## src/rtl/payload_engine_pkg.sv

```systemverilog
// Shared payload-engine definitions: class index width, default class
// indices and a helper for building per-state class select vectors.
package payload_engine_pkg;

  localparam int CLS_W      = 6;
  localparam int MAX_STATES = 64;

  typedef logic [CLS_W-1:0] cls_idx_t;

  // Default class indices on the shared one-hot class bus.
  localparam cls_idx_t CLS_SPACE_WS = 6'd60;
  localparam cls_idx_t CLS_DIGIT    = 6'd61;
  localparam cls_idx_t CLS_ALPHA    = 6'd62;
  localparam cls_idx_t CLS_DOT      = 6'd63;

  // Packs the first n class indices into a CLASS_SEL vector (state 0 in the LSBs).
  function automatic logic [MAX_STATES*CLS_W-1:0] cls_sel_pack(
    input cls_idx_t idx [MAX_STATES],
    input int       n
  );
    logic [MAX_STATES*CLS_W-1:0] v;
    v = '0;
    for (int i = 0; i < MAX_STATES; i++) begin
      if (i < n) v[i*CLS_W +: CLS_W] = idx[i];
    end
    return v;
  endfunction

endpackage

```

## src/rtl/nfa_state_cell.sv

```systemverilog
// One NFA chain state: class gate, optional self-loop, optional bypass
// of the enter term to the next state.
module nfa_state_cell #(
  parameter int NUM_CLASSES = 64,
  parameter int CLS_IDX     = 0,
  parameter bit LOOP        = 1'b0,
  parameter bit SKIP        = 1'b0
) (
  input  logic                   clk,
  input  logic                   rst_n,
  input  logic                   i_en,
  input  logic                   i_sod,
  input  logic [NUM_CLASSES-1:0] i_cls,
  input  logic                   i_enter,
  output logic                   o_enter_nxt,
  output logic                   o_act_d
);

  logic r_act;
  logic w_act_old;

  // A packet start wipes the old activity before this byte is evaluated.
  assign w_act_old   = r_act & ~i_sod;
  assign o_enter_nxt = w_act_old | (SKIP & i_enter);
  assign o_act_d     = i_cls[CLS_IDX] & (i_enter | (LOOP & w_act_old));

  // State register advances only on valid bytes.
  always_ff @(posedge clk or negedge rst_n) begin
    if (!rst_n)    r_act <= 1'b0;
    else if (i_en) r_act <= o_act_d;
  end

endmodule

```

## src/rtl/nfa_chain_engine.sv

```systemverilog
// Linear PCRE chain as a register-per-state NFA with per-packet
// match / first-offset / count reporting over a valid/ready port.
module nfa_chain_engine #(
  parameter int                          NUM_STATES  = 28,
  parameter int                          NUM_CLASSES = 64,
  parameter int                          CLS_W       = payload_engine_pkg::CLS_W,
  parameter logic [NUM_STATES*CLS_W-1:0] CLASS_SEL   = '0,
  parameter logic [NUM_STATES-1:0]       LOOP_MASK   = '0,
  parameter logic [NUM_STATES-1:0]       SKIP_MASK   = '0,
  parameter int                          OFF_W       = 16,
  parameter int                          CNT_W       = 8
) (
  input  logic                   clk,
  input  logic                   rst_n,
  input  logic                   sod,
  input  logic                   eod,
  input  logic                   en,
  input  logic [NUM_CLASSES-1:0] cls_in,
  output logic                   result_valid,
  input  logic                   result_ready,
  output logic                   result_match,
  output logic [OFF_W-1:0]       result_offset,
  output logic [CNT_W-1:0]       result_count,
  output logic                   result_ovf,
  output logic                   match_live
);

  if (NUM_STATES < 2 || NUM_STATES > 64) begin : g_bad_num_states
    $error("nfa_chain_engine: NUM_STATES must be within 2..64");
  end
  if (SKIP_MASK[NUM_STATES-1]) begin : g_bad_skip
    $error("nfa_chain_engine: the final state cannot be optional");
  end

  logic [NUM_STATES:0]   w_enter;
  logic [NUM_STATES-1:0] w_act_d;
  logic                  w_sod;
  logic                  w_eod;
  logic                  w_hit;
  logic                  w_unused_tail;

  assign w_sod      = en & sod;
  assign w_eod      = en & eod;
  assign w_enter[0] = 1'b1;

  for (genvar i = 0; i < NUM_STATES; i++) begin : g_state
    if (int'(CLASS_SEL[i*CLS_W +: CLS_W]) >= NUM_CLASSES) begin : g_bad_sel
      $error("nfa_chain_engine: class select out of range for a state");
    end
    nfa_state_cell #(
      .NUM_CLASSES (NUM_CLASSES),
      .CLS_IDX     (int'(CLASS_SEL[i*CLS_W +: CLS_W])),
      .LOOP        (LOOP_MASK[i]),
      .SKIP        (SKIP_MASK[i])
    ) u_cell (
      .clk         (clk),
      .rst_n       (rst_n),
      .i_en        (en),
      .i_sod       (w_sod),
      .i_cls       (cls_in),
      .i_enter     (w_enter[i]),
      .o_enter_nxt (w_enter[i+1]),
      .o_act_d     (w_act_d[i])
    );
  end

  // Only the final state's next value reports a hit; the rest of the chain
  // outputs are internal to the enter propagation.
  assign w_unused_tail = ^{w_act_d[NUM_STATES-2:0], w_enter[NUM_STATES]};
  assign w_hit         = en & w_act_d[NUM_STATES-1];

  logic [OFF_W-1:0] r_off;
  logic [OFF_W-1:0] r_first;
  logic [CNT_W-1:0] r_cnt;
  logic             r_live;
  logic [OFF_W-1:0] w_off_cur;
  logic [OFF_W-1:0] w_off_nxt;
  logic [OFF_W-1:0] w_first_cur;
  logic [OFF_W-1:0] w_first_nxt;
  logic [CNT_W-1:0] w_cnt_cur;
  logic [CNT_W-1:0] w_cnt_nxt;
  logic             w_live_cur;
  logic             w_live_nxt;

  // Packet-start bytes see a freshly cleared packet context.
  assign w_off_cur   = w_sod ? '0 : r_off;
  assign w_first_cur = w_sod ? '0 : r_first;
  assign w_cnt_cur   = w_sod ? '0 : r_cnt;
  assign w_live_cur  = w_sod ? 1'b0 : r_live;

  assign w_off_nxt   = (&w_off_cur) ? w_off_cur : w_off_cur + OFF_W'(1);
  assign w_cnt_nxt   = (w_hit && !(&w_cnt_cur)) ? w_cnt_cur + CNT_W'(1) : w_cnt_cur;
  assign w_live_nxt  = w_live_cur | w_hit;
  assign w_first_nxt = (w_hit && !w_live_cur) ? w_off_cur : w_first_cur;

  // Per-packet offset, first-match offset, hit count and live flag.
  always_ff @(posedge clk or negedge rst_n) begin
    if (!rst_n) begin
      r_off   <= '0;
      r_first <= '0;
      r_cnt   <= '0;
      r_live  <= 1'b0;
    end else if (en) begin
      r_off   <= w_off_nxt;
      r_first <= w_first_nxt;
      r_cnt   <= w_cnt_nxt;
      r_live  <= w_live_nxt;
    end
  end

  // Result capture at end of packet plus valid/ready handshake; a capture
  // always wins over a same-cycle acceptance.
  always_ff @(posedge clk or negedge rst_n) begin
    if (!rst_n) begin
      result_valid  <= 1'b0;
      result_match  <= 1'b0;
      result_offset <= '0;
      result_count  <= '0;
      result_ovf    <= 1'b0;
    end else if (w_eod) begin
      result_valid  <= 1'b1;
      result_match  <= w_live_nxt;
      result_offset <= w_first_nxt;
      result_count  <= w_cnt_nxt;
      result_ovf    <= result_valid & ~result_ready;
    end else if (result_valid && result_ready) begin
      result_valid  <= 1'b0;
      result_ovf    <= 1'b0;
    end
  end

  assign match_live = r_live;

endmodule

```

## config.mk

```make
export PLATFORM = asap7
export DESIGN_NAME = nfa_chain_engine
export DESIGN_NICKNAME = d
export VERILOG_FILES = /design/src/rtl/payload_engine_pkg.sv /design/src/rtl/nfa_state_cell.sv /design/src/rtl/nfa_chain_engine.sv
export SDC_FILE = /design/constraint.sdc
export NUM_CORES = 1
export LEC_CHECK = 0
export BUFFER_PORTS_ARGS = -buffer_cell BUFx2_ASAP7_75t_R
export CORE_ASPECT_RATIO = 1.1
export CORE_UTILIZATION = 56
export CORNER = BC
export CTS_CLUSTER_DIAMETER = 25
export DETAILED_ROUTE_END_ITERATION = 8
export HOLD_SLACK_MARGIN = 3.0
export PLACE_DENSITY = 0.8
export SYNTH_ARGS = -nofsm -noshare
export SYNTH_HDL_FRONTEND = slang
export SYNTH_SLANG_ARGS = --single-unit
```

## constraint.sdc

```tcl
# times in ps, capacitances in fF
create_clock -name clk -period 290 [get_ports clk]
set_clock_uncertainty 20 [all_clocks]
set_input_delay 14.5 -clock clk [delete_from_list [all_inputs] [get_ports clk]]
set_output_delay 14.5 -clock clk [all_outputs]
set_load 5 [all_outputs]
```

## asap7_excerpts/config.mk

```make
# Some lines of asap7/config.mk
# The design's config.mk overrides what is set with ?=.
export DONT_USE_CELLS          = *x1p*_ASAP7* *xp*_ASAP7*
export DONT_USE_CELLS          += SDF* ICG*
export IO_PLACER_H             ?= M4
export IO_PLACER_V             ?= M5
export PLACE_DENSITY ?= 0.60
export MIN_ROUTING_LAYER       ?= M2
export MIN_CLK_ROUTING_LAYER   ?= M4
export MAX_ROUTING_LAYER       ?= M7
```

## asap7_excerpts/tech.lef

```lef
# Some lines of asap7/lef/asap7_tech_1x_201209.lef
LAYER M1
  TYPE ROUTING ;
  DIRECTION VERTICAL ;
  PITCH 0.036 ;
  WIDTH 0.018 ;
END M1
LAYER M2
  TYPE ROUTING ;
  DIRECTION HORIZONTAL ;
  WIDTH 0.018 ;
  PITCH 0.045 0.036 ;
END M2
LAYER M3
  TYPE ROUTING ;
  DIRECTION VERTICAL ;
  PITCH 0.036 ;
  WIDTH 0.018 ;
END M3
LAYER M4
  TYPE ROUTING ;
  DIRECTION HORIZONTAL ;
  PITCH 0.048 ;
  WIDTH 0.024 ;
END M4
LAYER M5
  TYPE ROUTING ;
  DIRECTION VERTICAL ;
  PITCH 0.048 ;
  WIDTH 0.024 ;
END M5
LAYER M6
  TYPE ROUTING ;
  DIRECTION HORIZONTAL ;
  PITCH 0.064 ;
  WIDTH 0.032 ;
END M6
LAYER M7
  TYPE ROUTING ;
  DIRECTION VERTICAL ;
  PITCH 0.064 ;
  WIDTH 0.032 ;
  TYPE ROUTING ;
  DIRECTION VERTICAL ;
END M7
# Some lines of asap7/lef/asap7sc7p5t_28_R_1x_220121a.lef
SITE asap7sc7p5t
  CLASS CORE ;
  SIZE 0.054 BY 0.270 ;
END asap7sc7p5t
```

## asap7_excerpts/setRC.tcl

```tcl
# Some lines of asap7/setRC.tcl
# Resistance in kohm and capacitance in fF, per um of wire. Final timing uses extracted values instead.
set_layer_rc -layer M2 -resistance 4.62311E-02 -capacitance 1.84542E-01
set_layer_rc -layer M3 -resistance 3.63251E-02 -capacitance 1.53955E-01
set_layer_rc -layer M4 -resistance 2.03083E-02 -capacitance 1.89434E-01
set_layer_rc -layer M5 -resistance 1.93005E-02 -capacitance 1.71593E-01
set_layer_rc -layer M6 -resistance 1.18619E-02 -capacitance 1.76146E-01
set_layer_rc -layer M7 -resistance 1.25311E-02 -capacitance 1.47030E-01
set_wire_rc -signal -resistance 3.23151E-02 -capacitance 1.73323E-01
set_wire_rc -clock -resistance 5.13971E-02 -capacitance 1.44549E-01
```

## asap7_excerpts/cells.lib

```liberty
/* An excerpt, not the whole library; the values are those that the flow read. It holds, for a
   selection of cell families, the type with the most total area after synthesis of run 1. Some
   cells of the worst setup path after synthesis of run 1 are included. Some of that path's arcs
   have their delay table, with only the index points near the path's slews and loads. Where several
   tables fit an arc's edges, the slowest sets its delay; tables that set no delay on this path are
   left out. Further tables are examples, with their first few index points only. Units and nominal
   conditions, the same in each file, are given once. Other cells, attributes and tables are
   omitted. */
/* asap7/lib/NLDM/asap7sc7p5t_AO_RVT_FF_nldm_211120.lib.gz */
library (asap7sc7p5t_AO_RVT_FF_nldm_211120) {
  delay_model : table_lookup;
  capacitive_load_unit (1,ff);
  leakage_power_unit : "1pW";
  time_unit : "1ps";
  voltage_unit : "1V";
  input_threshold_pct_fall : 50;
  input_threshold_pct_rise : 50;
  nom_temperature : 0;
  nom_voltage : 0.77;
  output_threshold_pct_fall : 50;
  output_threshold_pct_rise : 50;
  slew_lower_threshold_pct_fall : 10;
  slew_lower_threshold_pct_rise : 10;
  slew_upper_threshold_pct_fall : 90;
  slew_upper_threshold_pct_rise : 90;
  operating_conditions (PVT_0P77V_0C) {
    process : 1;
    temperature : 0;
    voltage : 0.77;
  }
  lu_table_template (delay_template_7x7_x1) {
    variable_1 : input_net_transition;
    variable_2 : total_output_net_capacitance;
  }
  cell (AO21x1_ASAP7_75t_R) {
    area : 0.08748;
    leakage_power () {
      value : 82.0151;
    }
    pin (Y) {
      direction : output;
      function : "(A1 * A2) + (B)";
    }
    pin (A1) {
      direction : input;
      capacitance : 0.620008;
      rise_capacitance : 0.620008;
      fall_capacitance : 0.611597;
    }
    pin (A2) {
      direction : input;
      capacitance : 0.634173;
      rise_capacitance : 0.634173;
      fall_capacitance : 0.634001;
    }
    pin (B) {
      direction : input;
      capacitance : 0.634463;
      rise_capacitance : 0.626818;
      fall_capacitance : 0.634463;
    }
  }
  cell (AO221x1_ASAP7_75t_R) {
    area : 0.1458;
    pin (Y) {
      direction : output;
      function : "(A1 * A2) + (B1 * B2) + (C)";
      timing () {
        related_pin : "C";
        timing_sense : positive_unate;
        timing_type : combinational;
        when : "(A1 * !A2 * !B1 * !B2)";
        cell_rise (delay_template_7x7_x1) {
          index_1 ("10, 20, 40");
          index_2 ("0.72, 1.44");
          values ( \
            "15.1117, 17.3482", \
            "17.8943, 20.1265", \
            "21.8654, 24.1632" \
          );
        }
      }
    }
    pin (A1) {
      direction : input;
      capacitance : 0.524398;
      rise_capacitance : 0.51688;
      fall_capacitance : 0.524398;
    }
    pin (A2) {
      direction : input;
      capacitance : 0.490212;
      rise_capacitance : 0.487368;
      fall_capacitance : 0.490212;
    }
    pin (B1) {
      direction : input;
      capacitance : 0.570435;
      rise_capacitance : 0.570421;
      fall_capacitance : 0.570435;
    }
    pin (B2) {
      direction : input;
      capacitance : 0.537586;
      rise_capacitance : 0.537586;
      fall_capacitance : 0.532511;
    }
    pin (C) {
      direction : input;
      capacitance : 0.534412;
      rise_capacitance : 0.526688;
      fall_capacitance : 0.534412;
    }
  }
}
/* asap7/lib/NLDM/asap7sc7p5t_OA_RVT_FF_nldm_211120.lib.gz */
library (asap7sc7p5t_OA_RVT_FF_nldm_211120) {
  power_lut_template (power_template_7x7_x1) {
    variable_1 : input_transition_time;
    variable_2 : total_output_net_capacitance;
  }
  cell (OAI22x1_ASAP7_75t_R) {
    area : 0.1458;
    leakage_power () {
      value : 120.078;
    }
    pin (Y) {
      direction : output;
      function : "(!A1 * !A2) + (!B1 * !B2)";
      internal_power () {
        related_pin : "B2";
        when : "(!A1 * A2 * !B1)";
        rise_power (power_template_7x7_x1) {
          index_1 ("5, 10, 20");
          index_2 ("0.72, 1.44");
          values ( \
            "0.504092, 0.50543", \
            "0.495454, 0.495867", \
            "0.493895, 0.494897" \
          );
        }
      }
    }
    pin (A1) {
      direction : input;
      capacitance : 1.19764;
      rise_capacitance : 1.18129;
      fall_capacitance : 1.19764;
    }
    pin (A2) {
      direction : input;
      capacitance : 1.33519;
      rise_capacitance : 1.33519;
      fall_capacitance : 1.33423;
    }
    pin (B1) {
      direction : input;
      capacitance : 1.10439;
      rise_capacitance : 1.10301;
      fall_capacitance : 1.10439;
    }
    pin (B2) {
      direction : input;
      capacitance : 1.24926;
      rise_capacitance : 1.24926;
      fall_capacitance : 1.23281;
    }
  }
}
/* asap7/lib/NLDM/asap7sc7p5t_SIMPLE_RVT_FF_nldm_211120.lib.gz */
library (asap7sc7p5t_SIMPLE_RVT_FF_nldm_250407) {
  lu_table_template (delay_template_7x7) {
    variable_1 : input_net_transition;
    variable_2 : total_output_net_capacitance;
  }
  cell (AND2x2_ASAP7_75t_R) {
    area : 0.08748;
    cell_leakage_power : 91.3895;
    leakage_power () {
      value : 91.3895;
    }
    pin (Y) {
      direction : output;
      function : "(A * B)";
    }
    pin (A) {
      direction : input;
      capacitance : 0.565527;
      rise_capacitance : 0.565527;
      fall_capacitance : 0.554236;
    }
    pin (B) {
      direction : input;
      capacitance : 0.577011;
      rise_capacitance : 0.576139;
      fall_capacitance : 0.577011;
    }
  }
  cell (AND5x1_ASAP7_75t_R) {
    area : 0.11664;
    pin (Y) {
      direction : output;
      function : "(A * B * C * D * E)";
      timing () {
        related_pin : "D";
        timing_sense : positive_unate;
        timing_type : combinational;
        cell_rise (delay_template_7x7) {
          index_1 ("10, 20");
          index_2 ("5.76, 11.52, 23.04");
          values ( \
            "43.6827, 59.6158, 90.0994", \
            "45.0067, 60.9195, 91.405" \
          );
        }
      }
    }
    pin (A) {
      direction : input;
      capacitance : 0.565781;
      rise_capacitance : 0.563914;
      fall_capacitance : 0.565781;
    }
    pin (B) {
      direction : input;
      capacitance : 0.521039;
      rise_capacitance : 0.521039;
      fall_capacitance : 0.510908;
    }
    pin (C) {
      direction : input;
      capacitance : 0.519626;
      rise_capacitance : 0.519626;
      fall_capacitance : 0.508592;
    }
    pin (D) {
      direction : input;
      capacitance : 0.519304;
      rise_capacitance : 0.519304;
      fall_capacitance : 0.507665;
    }
    pin (E) {
      direction : input;
      capacitance : 0.560405;
      rise_capacitance : 0.560405;
      fall_capacitance : 0.547897;
    }
  }
  cell (NAND2x1_ASAP7_75t_R) {
    area : 0.08748;
    cell_leakage_power : 73.0228;
    leakage_power () {
      value : 73.0228;
    }
    pin (Y) {
      direction : output;
      function : "(!A) + (!B)";
    }
    pin (A) {
      direction : input;
      capacitance : 1.07898;
      rise_capacitance : 1.07898;
      fall_capacitance : 1.04531;
    }
    pin (B) {
      direction : input;
      capacitance : 1.08055;
      rise_capacitance : 1.07894;
      fall_capacitance : 1.08055;
    }
  }
  cell (OR4x1_ASAP7_75t_R) {
    area : 0.10206;
    pin (Y) {
      direction : output;
      function : "(A) + (B) + (C) + (D)";
      timing () {
        related_pin : "C";
        timing_sense : positive_unate;
        timing_type : combinational;
        cell_fall (delay_template_7x7) {
          index_1 ("5, 10, 20");
          index_2 ("2.88, 5.76, 11.52");
          values ( \
            "32.5978, 40.5182, 54.6336", \
            "33.4832, 41.4054, 55.5268", \
            "35.2469, 43.1719, 57.2928" \
          );
        }
      }
    }
    pin (A) {
      direction : input;
      capacitance : 0.65693;
      rise_capacitance : 0.65693;
      fall_capacitance : 0.65538;
    }
    pin (B) {
      direction : input;
      capacitance : 0.613645;
      rise_capacitance : 0.602144;
      fall_capacitance : 0.613645;
    }
    pin (C) {
      direction : input;
      capacitance : 0.612334;
      rise_capacitance : 0.599666;
      fall_capacitance : 0.612334;
    }
    pin (D) {
      direction : input;
      capacitance : 0.630443;
      rise_capacitance : 0.61667;
      fall_capacitance : 0.630443;
    }
  }
}
/* asap7/lib/NLDM/asap7sc7p5t_SEQ_RVT_FF_nldm_220123.lib */
library (asap7sc7p5t_SEQ_RVT_FF_nldm_220123) {
  lu_table_template (delay_template_7x7) {
    variable_1 : input_net_transition;
    variable_2 : total_output_net_capacitance;
  }
  power_lut_template (passive_power_template_7x1) {
    variable_1 : input_transition_time;
  }
  cell (DFFASRHQNx1_ASAP7_75t_R) {
    area : 0.37908;
    leakage_power () {
      value : 190.671;
    }
    pin (QN) {
      direction : output;
      function : "IQN";
      timing () {
        related_pin : "CLK";
        timing_sense : non_unate;
        timing_type : rising_edge;
        cell_fall (delay_template_7x7) {
          index_1 ("5, 10, 20");
          index_2 ("2.88, 5.76");
          values ( \
            "46.7566, 56.3899", \
            "48.2945, 57.9249", \
            "51.0991, 60.73" \
          );
        }
      }
    }
    pin (CLK) {
      direction : input;
      capacitance : 0.503152;
      rise_capacitance : 0.503152;
      fall_capacitance : 0.502958;
      internal_power () {
        when : "(!D * !RESETN * !SETN * !QN)";
        rise_power (passive_power_template_7x1) {
          index_1 ("5, 10");
          values ( \
            "0.3345, 0.32966" \
          );
        }
      }
    }
    pin (D) {
      direction : input;
      capacitance : 0.623429;
      rise_capacitance : 0.623429;
      fall_capacitance : 0.620511;
    }
    pin (RESETN) {
      direction : input;
      capacitance : 0.802909;
      rise_capacitance : 0.802909;
      fall_capacitance : 0.800303;
    }
    pin (SETN) {
      direction : input;
      capacitance : 1.16446;
      rise_capacitance : 1.16211;
      fall_capacitance : 1.16446;
    }
    ff (IQN,IQNN) {
      clear : "!SETN";
      clocked_on : "CLK";
      next_state : "!D";
      preset : "!RESETN";
    }
  }
}
```

The excerpt's cells in the synthesized netlist of run 1
{"lib_cell": "DFFASRHQNx1", "n": 95, "area_um2": 36.013}
{"lib_cell": "OAI22x1", "n": 33, "area_um2": 4.811}
{"lib_cell": "AO21x1", "n": 34, "area_um2": 2.974}
{"lib_cell": "AND2x2", "n": 26, "area_um2": 2.274}
{"lib_cell": "NAND2x1", "n": 24, "area_um2": 2.100}
{"lib_cell": "OR4x1", "n": 6, "area_um2": 0.612}
{"lib_cell": "AND5x1", "n": 2, "area_um2": 0.233}
{"lib_cell": "AO221x1", "n": 1, "area_um2": 0.146}
{"lib_cell": "types not in the excerpt (29)", "n": 178, "area_um2": 16.446}
{"lib_cell": "all cells", "n": 399, "area_um2": 65.610}

Cell delays on the worst setup path before layout of run 1
No wires, ideal clock.
{"block": "synth_path_start", "kind": "register to register", "launch_clk_at_ps": 0.0}
{"lib_cell": "DFFASRHQNx1", "arc": "CLK -> QN", "edges": "rise -> fall", "input_transition_ps": 0.0, "fanout": 6, "output_load_fF": 4.31, "arc_delay_ps": 50.0, "t_out_ps": 50.0}
{"lib_cell": "OR4x1", "arc": "A -> Y", "edges": "fall -> fall", "input_transition_ps": 33.6, "fanout": 1, "output_load_fF": 0.69, "arc_delay_ps": 28.7, "t_out_ps": 78.7}
{"lib_cell": "BUFx3", "arc": "A -> Y", "edges": "fall -> fall", "input_transition_ps": 10.2, "fanout": 8, "output_load_fF": 5.82, "arc_delay_ps": 18.2, "t_out_ps": 96.9}
{"lib_cell": "OR4x1", "arc": "C -> Y", "edges": "fall -> fall", "input_transition_ps": 12.9, "fanout": 3, "output_load_fF": 3.14, "arc_delay_ps": 34.7, "t_out_ps": 131.6}
{"lib_cell": "NOR3x1", "arc": "A -> Y", "edges": "fall -> rise", "input_transition_ps": 22.2, "fanout": 2, "output_load_fF": 1.44, "arc_delay_ps": 12.6, "t_out_ps": 144.2}
{"lib_cell": "AND5x1", "arc": "D -> Y", "edges": "rise -> rise", "input_transition_ps": 17.9, "fanout": 1, "output_load_fF": 0.53, "arc_delay_ps": 30.3, "t_out_ps": 174.4}
{"lib_cell": "AO221x1", "arc": "C -> Y", "edges": "rise -> rise", "input_transition_ps": 11.2, "fanout": 1, "output_load_fF": 0.62, "arc_delay_ps": 15.2, "t_out_ps": 189.6}
{"block": "synth_capture", "t_arrival_ps": 189.6, "required_time_ps": 255.1, "path_slack_ps": 65.5}

==> results of run 1 <==
[synth_stat cells]
cell and count:
OR3x1 16, DFFASRHQNx1 95, OA22x2 1, AOI221x1 1
AND2x2 26, BUFx3 10, AO22x1 2, NAND2x2 1
OR3x2 1, AND5x1 2, XNOR2x2 4, BUFx6f 1
AOI21x1 2, INVx1 44, XOR2x2 4, AO21x1 34
AND4x1 3, AOI22x1 5, OR5x1 1, AO21x2 1
OA211x2 13, AO221x1 1, OR4x1 6, AO211x2 3
BUFx4f 2, OA31x2 1, NOR2x1 11, NAND2x1 24
OR2x2 3, BUFx2 19, OAI21x1 3, AO31x2 1
OA21x2 17, OAI22x1 33, TIEHIx1 1, NOR3x1 3
AND3x1 4
[routing by layer]
metal  GRT usage [%]  routed length (µm)
M6                 0                   0
M4              1.91                  90
M3              18.7                 601
M5              3.11                  31
M2              19.4                 398
M7                 0                   0
[registers in the layout, summed over array words and instances, names as in the netlist]
register / flops
result_match: 1
result_offset: 16
result_ovf: 1
r_first: 16
result_valid: 1
result_count: 8
r_cnt: 8
match_live: 1
r_off: 16
g_state.u_cell.r_act: 27
[power by group through the flow]
stage / Clock, mW / Combinational [mW] / Sequential, mW
after floorplan: 0 / 0.103 / 0.348
after global placement: 0 / 0.125 / 0.350
after detailed placement: 0 / 0.126 / 0.351
after CTS: 0.327 / 0.135 / 0.341
after global routing: 0.342 / 0.142 / 0.342
final: 0.324 / 0.136 / 0.341
[layout make-up]
cell class | count | area [µm²] | area share, %
flip-flops and latches | 95 | 36.0 | 47.0
multi-input cells | 227 | 25.0 | 32.6
repair buffers | 67 | 5.15 | 6.72
tie cells | 95 | 4.16 | 5.42
well taps | 82 | 2.39 | 3.12
inverters | 44 | 1.92 | 2.51
clock buffers | 13 | 1.74 | 2.26
clock inverters | 3 | 0.262 | 0.343
[cell families (layout without fill, tap and decap cells)]
family                    count (synthesis)  in the layout  share of synthesized area, %
xor gates and xnor gates                  8              8                          1.96
buffers and inverters                    76            127                          6.96
DFF                                      95             95                          54.9
other                                     1             95                        0.0667
AOI/OAI and AO/OA                       118            118                          21.9
and+or+nand+nor                         101            101                          14.2
[worst min-delay path by stage]
stage,slack [ps],to,from,cells past startpoint
global route,4,match_live,cls_in[0],5
global placement,4,result_ovf,result_ready,2
finish,5,result_offset[11],eod,4
CTS,4,match_live,cls_in[0],5
floorplan,-22,g_state[0].u_cell.r_act,rst_n,0
detailed placement,5,result_ovf,result_ready,2
[stage by stage]
step / total power, mW / util, % / instances / setup WS [ps]
final: 0.801 / 67.5 / 626 / 47.0
after global routing: 0.826 / 67.5 / 626 / 43.7
after CTS: 0.803 / 67.5 / 626 / 49.4
after detailed placement: 0.477 / 64.2 / 587 / 50.6
after global placement: 0.475 / 64.2 / 587 / 52.6
after floorplan: 0.451 / - / 493 / 65.5
[timing repair]
item                      4_1_cts  5_1_grt
hold buffers                   23        0
hold endpoints to repair       82        0
gates resized for setup         0        0
[critical path: cells and delay by family (launching register included)]
| kind | cells | cell delay, ps |
|---|---|---|
| AO/OA/AOI/OAI | 1 | 17 |
| flip-flops | 1 | 59 |
| AND/OR/NAND/NOR | 4 | 135 |
==> metrics, run 1 <==
max-slew violation count 0; last element of the critical path r_off[15]; routability congestion estimate 0.540; Die Y 13.4 µm; final instance area 76.6 µm²; layout filler cell count 573; remaining antenna violation count 0; Worst EP required 308 ps; max-cap violations 0; sequential power share 42.6%; Clock transition at path regs 21 ps; Comb pwr share 16.9%; layout net count 609; leading area contributor after synthesis DFFASRHQNx1; core area 114 µm²; Synth cell types 37; CP Cell Sequence OR4x1, OR4x1, NOR3x1, AND5x1, AO221x1; post-CTS setup buffers 0; Die ar. 164 µm²; Synthesis Warnings 1; port bufs 34; R2R cell count 5; CP Class register to register; most frequent cells in the layout DFFASRHQNx1, TIEHIx1, BUFx2; cts bufs inserted 9; global route overflow 0; DRT Pass-1 Iters 3; critical-path maximum fanout 8; vias 4223; power share of the clock group 40.5%; min Tclk post-route 243 ps; Hold Violations, Final 0; row cnt 41; crit path launch type register; Mapped Area 65.6 µm²; HP Class primary input to register; post-synthesis sequential area ratio 54.9%; syn_area_per_cell 0.164 µm²; H-Tree Depth 3; most used cell, CP OR4x1; register bit total from synthesis 95; WHS 5.06 ps; Clock Latency Late Sink 49 ps; share of layout cells above drive strength 1 29.2%; post-DR wirelength/cell 1.79 µm; # diodes 0; setup TNS 0 ps; Crit Reg-Reg Startpoint r_off[0]; status finished clean; TritonCTS clock tree done; Max Buffers Root-to-Sink 2; critical path arrival 261 ps; chip width 12.3 µm; max incr delay on CP 59 ps; cells after synthesis 399; Achievable Freq 4120 MHz; Pint 0.529 mW; global-route wire length before repair 1.90 mm; Initial Util 57.8%; slowest CP cell DFFASRHQNx1; leakage power 32.1 nW; Layout area overhead 16.8%; CTS Root Cell BUFx4; switching power of the nets 0.272 mW; hpwl dp 752 µm; worst-margin pin slew 108 ps; CP Capture Type register; RSZ-0062 raised after global routing no; CTS sink count 95; Crit. Startpoint r_off[0]; final WL 1.12 mm; Sw Share 34.0%; GR Util All Layers 8.78%; Starting DRT DRC Count 56; worst vdd ir 0.00412 V; post-synth top area share 54.9%; Final setup viols 0; relative slew slack 66.3%; Via density 6.75; Area after DPL 72.9 µm²; vias in the first global route 4063; IO Pins 98; PwrDens 10500 nW/µm²; largest cells by area after synthesis DFFASRHQNx1, OAI22x1, AO21x1, AND2x2, NAND2x1; pin count of the biggest net entering global routing 45; Final Cycle Share 83.8%; R2R Path End r_off[15]; reg2reg setup slack 47 ps; residual DRC count 0
Power figures use the tool's default switching activity.
==> run 2: changes to the inputs <==
--- a/config.mk
+++ b/config.mk
@@ -7,12 +7,12 @@
 export LEC_CHECK = 0
 export BUFFER_PORTS_ARGS = -buffer_cell BUFx2_ASAP7_75t_R
 export CORE_ASPECT_RATIO = 1.1
-export CORE_UTILIZATION = 56
+export CORE_UTILIZATION = 51
 export CORNER = BC
 export CTS_CLUSTER_DIAMETER = 25
 export DETAILED_ROUTE_END_ITERATION = 8
 export HOLD_SLACK_MARGIN = 3.0
-export PLACE_DENSITY = 0.8
+export PLACE_DENSITY = 0.76
 export SYNTH_ARGS = -nofsm -noshare
 export SYNTH_HDL_FRONTEND = slang
 export SYNTH_SLANG_ARGS = --single-unit
==> constraint.sdc (replaced) <==
# times in ps, capacitances in fF
create_clock -name clk -period 200 [get_ports clk]
set_clock_uncertainty 20 [all_clocks]
set_input_delay 10 -clock clk [delete_from_list [all_inputs] [get_ports clk]]
set_output_delay 10 -clock clk [all_outputs]
set_load 5 [all_outputs]
==> metrics, run 2 (synthesis results as in run 1) <==
status finished, violations left; failing checks negative setup slack; worst-margin pin slew 76.5 ps; row cnt 43; CP Buf/Inv Count 0; Tot Pwr 1.12 mW; CTS Root Cell BUFx4; R2R cell count 5; Die ar. 178 µm²; port bufs 34; WHS 4.01 ps; Hold Violations, Final 0; max-cap violations 0; residual DRC count 0; max reg flops 27; Via density 6.51; global-route wire length before repair 1.98 mm; layout filler cell count 628; Largest Register g_state.u_cell.r_act; routability congestion estimate 0.556; chip width 12.8 µm; vias in the first global route 4153; global route overflow 0; most frequent cells in the layout DFFASRHQNx1, TIEHIx1, BUFx2; share of layout cells above drive strength 1 37.9%; Max Buffers Root-to-Sink 2; DRT Pass-1 Iters 4; final std cells w/o fill 682; post-DR wirelength/cell 1.73 µm; Placed Instances 634; CTS sink count 95; most used cell, CP OR4x1; Die Y 13.9 µm; core area 125 µm²; reg2reg setup slack -10 ps; Final Cycle Share 105%; crit path launch type register; critical-path maximum fanout 4; Final setup viols 21; Layout area overhead 25.3%; Clock Latency Late Sink 48 ps; Post-Place Worst Slack -6.98 ps; TritonCTS clock tree done; leakage power 39.0 nW; last element of the critical path r_off[15]; IO Pins 98; max-slew violation count 0; pin count of the biggest net entering global routing 45; cts bufs inserted 9; max incr delay on CP 45 ps; Worst EP required 214 ps; slowest CP cell DFFASRHQNx1; Starting DRT DRC Count 139; Achievable Freq 4760 MHz; layout net count 663; fin worst setup slack -10.2 ps; critical path arrival 224 ps; Crit Reg-Reg Startpoint r_off[2]; Crit. Startpoint r_off[2]; H-Tree Depth 3; Initial Util 52.6%; RSZ-0062 raised after global routing yes; fin util 65.9%; R2R Path End r_off[15]; GR Util All Layers 8.38%; final WL 1.18 mm; delay-heaviest family, CP simple AND/OR/NAND/NOR gates; hpwl dp 825 µm; Clock transition at path regs 21 ps; worst vdd ir 0.00667 V; min Tclk post-route 210 ps; # diodes 0; Stages on worst setup path 5; remaining antenna violation count 0; setup TNS -89.8 ps; vias 4437; relative slew slack 76.1%; final instance area 82.2 µm²; HP Class primary input to async pin; Area after DPL 77.4 µm²; CP Capture Type register; PwrDens 13600 nW/µm²; CP Cell Sequence OR4x1, OR4x1, NOR3x1, AND5x1, AO221x1; CP Class register to register
==> run 2: cell count changes in the layout (fill, tap and decap cells not counted), moves of 7 or more <==
cell and change:
NAND2x2 +7, BUFx3 +42, NAND2x1 -7, BUFx6f +7
==> run 2: worst min path at each step <==
stage                 start                        to  slack [ps]
2_1_floorplan         rst_n   g_state[0].u_cell.r_act         -27
3_3_place_gp   result_ready                result_ovf        -0.6
3_5_place_dp   result_ready                result_ovf         0.1
4_1_cts                 sod                  r_cnt[4]           5
5_1_grt               rst_n                  r_off[2]           5
6_report              rst_n  g_state[24].u_cell.r_act           4
==> run 2: what timing repair did <==
item,4_1_cts,5_1_grt
hold buffers,26,0
setup endpoints to repair,13,32
cloned,0,2
gates resized for setup,0,16
setup buffers,2,4
pin swaps,10,14
endpoints found under the hold margin,152,0
==> run 2: area by class of cell <==
class / count / area (µm²) / share of cell area (%)
Inverter: 44 / 1.94 / 2.36
Multi-Input combinational cell: 228 / 26.0 / 31.6
Timing Repair Buffer: 120 / 10.1 / 12.3
Tie cell: 95 / 4.16 / 5.05
Clock buffer: 11 / 1.22 / 1.49
Tap cell: 86 / 2.51 / 3.05
Clock inverter: 3 / 0.233 / 0.284
Sequential cell: 95 / 36.0 / 43.8
==> run 2: tightest hold or removal path, cell delays in order <==
cell    delay, ps
BUFx2          10
BUFx2          11
BUFx2          11
BUFx2          11
BUFx2          15
BUFx6f         27
==> run 2: metal layers <==
layer	vias up	wire length (µm)	track usage (%)
M1	1649	-	-
M2	2524	428	19.2
M3	235	635	17.6
M4	29	95	1.92
M5	0	24	2.25
M6	0	0	0
M7	-	0	0
==> run 2: power by group <==
group / switching, mW / total [mW] / internal [mW]
registers: 0.0192 / 0.483 / 0.464
clock network: 0.228 / 0.385 / 0.156
logic: 0.144 / 0.253 / 0.109
==> run 3: changes to the inputs <==
--- a/config.mk
+++ b/config.mk
@@ -6,13 +6,14 @@
 export NUM_CORES = 1
 export LEC_CHECK = 0
 export BUFFER_PORTS_ARGS = -buffer_cell BUFx2_ASAP7_75t_R
-export CORE_ASPECT_RATIO = 1.1
-export CORE_UTILIZATION = 51
+export CORE_ASPECT_RATIO = 0.8
+export CORE_UTILIZATION = 60
 export CORNER = BC
 export CTS_CLUSTER_DIAMETER = 25
 export DETAILED_ROUTE_END_ITERATION = 8
 export HOLD_SLACK_MARGIN = 3.0
-export PLACE_DENSITY = 0.76
+export PLACE_DENSITY = 0.84
+export SETUP_SLACK_MARGIN = 5.0
 export SYNTH_ARGS = -nofsm -noshare
 export SYNTH_HDL_FRONTEND = slang
 export SYNTH_SLANG_ARGS = --single-unit
==> constraint.sdc (replaced) <==
# times in ps, capacitances in fF
create_clock -name clk -period 255 [get_ports clk]
set_clock_uncertainty 20 [all_clocks]
set_input_delay 12.75 -clock clk [delete_from_list [all_inputs] [get_ports clk]]
set_output_delay 12.75 -clock clk [all_outputs]
set_load 5 [all_outputs]
==> metrics, run 3 (synthesis results as in run 1) <==
status finished clean; IO Pins 98; Area after DPL 72.8 µm²; R2R cell count 5; Initial Util 61.3%; Hold Violations, Final 0; remaining antenna violation count 0; H-Tree Depth 3; TritonCTS clock tree done; global route overflow 0; Crit Reg-Reg Startpoint r_off[3]; Starting DRT DRC Count 101; M2 WL 400 µm; setup TNS 0 ps; leakage power 32.4 nW; hpwl dp 727 µm; max-slew violation count 0; Worst EP required 270 ps; PostCTS Resize Cnt 0; Via density 6.83; layout net count 612; Achievable Freq 4240 MHz; critical-path maximum fanout 8; M4 WL 129 µm; DRT Pass-1 Iters 3; R2R Path End r_off[15]; crit path launch type register; CTS Root Cell BUFx4; vias 4203; final instance area 76.5 µm²; Clock transition at path regs 22 ps; GR Util All Layers 9.23%; CP Capture Type register; HP Class primary input to async pin; port bufs 34; reg2reg setup slack 19 ps; post-CTS setup buffers 0; max-cap violations 0; core area 107 µm²; CP Class register to register; Die ar. 155 µm²; global-route wire length before repair 1.86 mm; PwrDens 11900 nW/µm²; Layout area overhead 16.6%; worst-margin pin slew 122 ps; Max Buffers Root-to-Sink 2; Die Y 11.4 µm; residual DRC count 0; Final setup viols 0; chip width 13.7 µm; Clock Latency Late Sink 49 ps; RSZ-0062 raised after global routing no; most frequent cells in the layout DFFASRHQNx1, TIEHIx1, BUFx2; max reg flops 27; share of layout cells above drive strength 1 29.6%; CTS sink count 95; cts bufs inserted 9; post-DR wirelength/cell 1.79 µm; relative slew slack 61.8%; Largest Register g_state.u_cell.r_act; pin count of the biggest net entering global routing 35; critical path arrival 250 ps; worst vdd ir 0.00420 V; Final Cycle Share 92.4%; final WL 1.10 mm; vias in the first global route 3890; min Tclk post-route 236 ps; routability congestion estimate 0.531; row cnt 34; layout filler cell count 520; # diodes 0; Detail Route M3 WL 550 µm
[run 3: how the worst max path moves through the flow]
stage,cells after the start,slack (ps),from,to
final,5,19,r_off[3],r_off[15]
after global routing,5,16,r_off[3],r_off[15]
after CTS,5,22,r_off[3],r_off[15]
after detailed placement,5,25,r_off[3],r_off[15]
after global placement,5,29,r_off[3],r_off[15]
after floorplan,6,31,r_off[0],r_off[15]
[run 3: metal layers]
metal	track usage [%]	up-vias	part of all wire (%)
M1	-	1546	-
M2	21.5	2336	36
M3	18.7	297	50
M4	2.90	24	12
M5	2.22	0	1.8
M6	0	0	0
M7	0	-	0
[run 3: cell type report]
class | count | area [µm²] | share of cell area [%]
flip-flops and latches | 95 | 36.0 | 47.1
multi-input cells | 227 | 25.0 | 32.7
repair buffers | 70 | 5.45 | 7.13
tie cells | 95 | 4.16 | 5.43
well taps | 68 | 1.98 | 2.59
inverters | 44 | 1.92 | 2.52
clock buffers | 13 | 1.74 | 2.27
clock inverters | 3 | 0.262 | 0.343
[run 3: stage by stage]
| step | cells | power, mW | worst slack [ps] | utilization (%) | hold slack (ps) |
|---|---|---|---|---|---|
| 2_1_floorplan | 493 | 0.512 | 30.5 | - | -24.2 |
| 3_3_place_gp | 575 | 0.543 | 29.1 | 68.0 | 2.19 |
| 3_5_place_dp | 575 | 0.546 | 25.4 | 68.0 | 2.49 |
| 4_1_cts | 615 | 0.915 | 22.3 | 71.5 | 3.88 |
| 5_1_grt | 615 | 0.941 | 16.2 | 71.5 | 4.76 |
| 6_report | 615 | 0.914 | 19.3 | 71.5 | 3.66 |
[run 3: worst max-delay path, cell delays in order, from the launching register on]
cell and delay, ps:
DFFASRHQNx1 51, OR4x1 47, OR4x1 41, NOR3x1 14, AND5x1 31, AO221x1 16
[run 3: power by group]
part           leakage, nW  internal (mW)  switching [mW]
clock network         1.64          0.180           0.189
registers             9.83          0.364          0.0228
logic                 20.9         0.0602          0.0986
[run 3: timing repair]
item,4_1_cts,5_1_grt
hold buffers,24,0
endpoints found under the setup margin,0,0
endpoints found under the hold margin,76,0
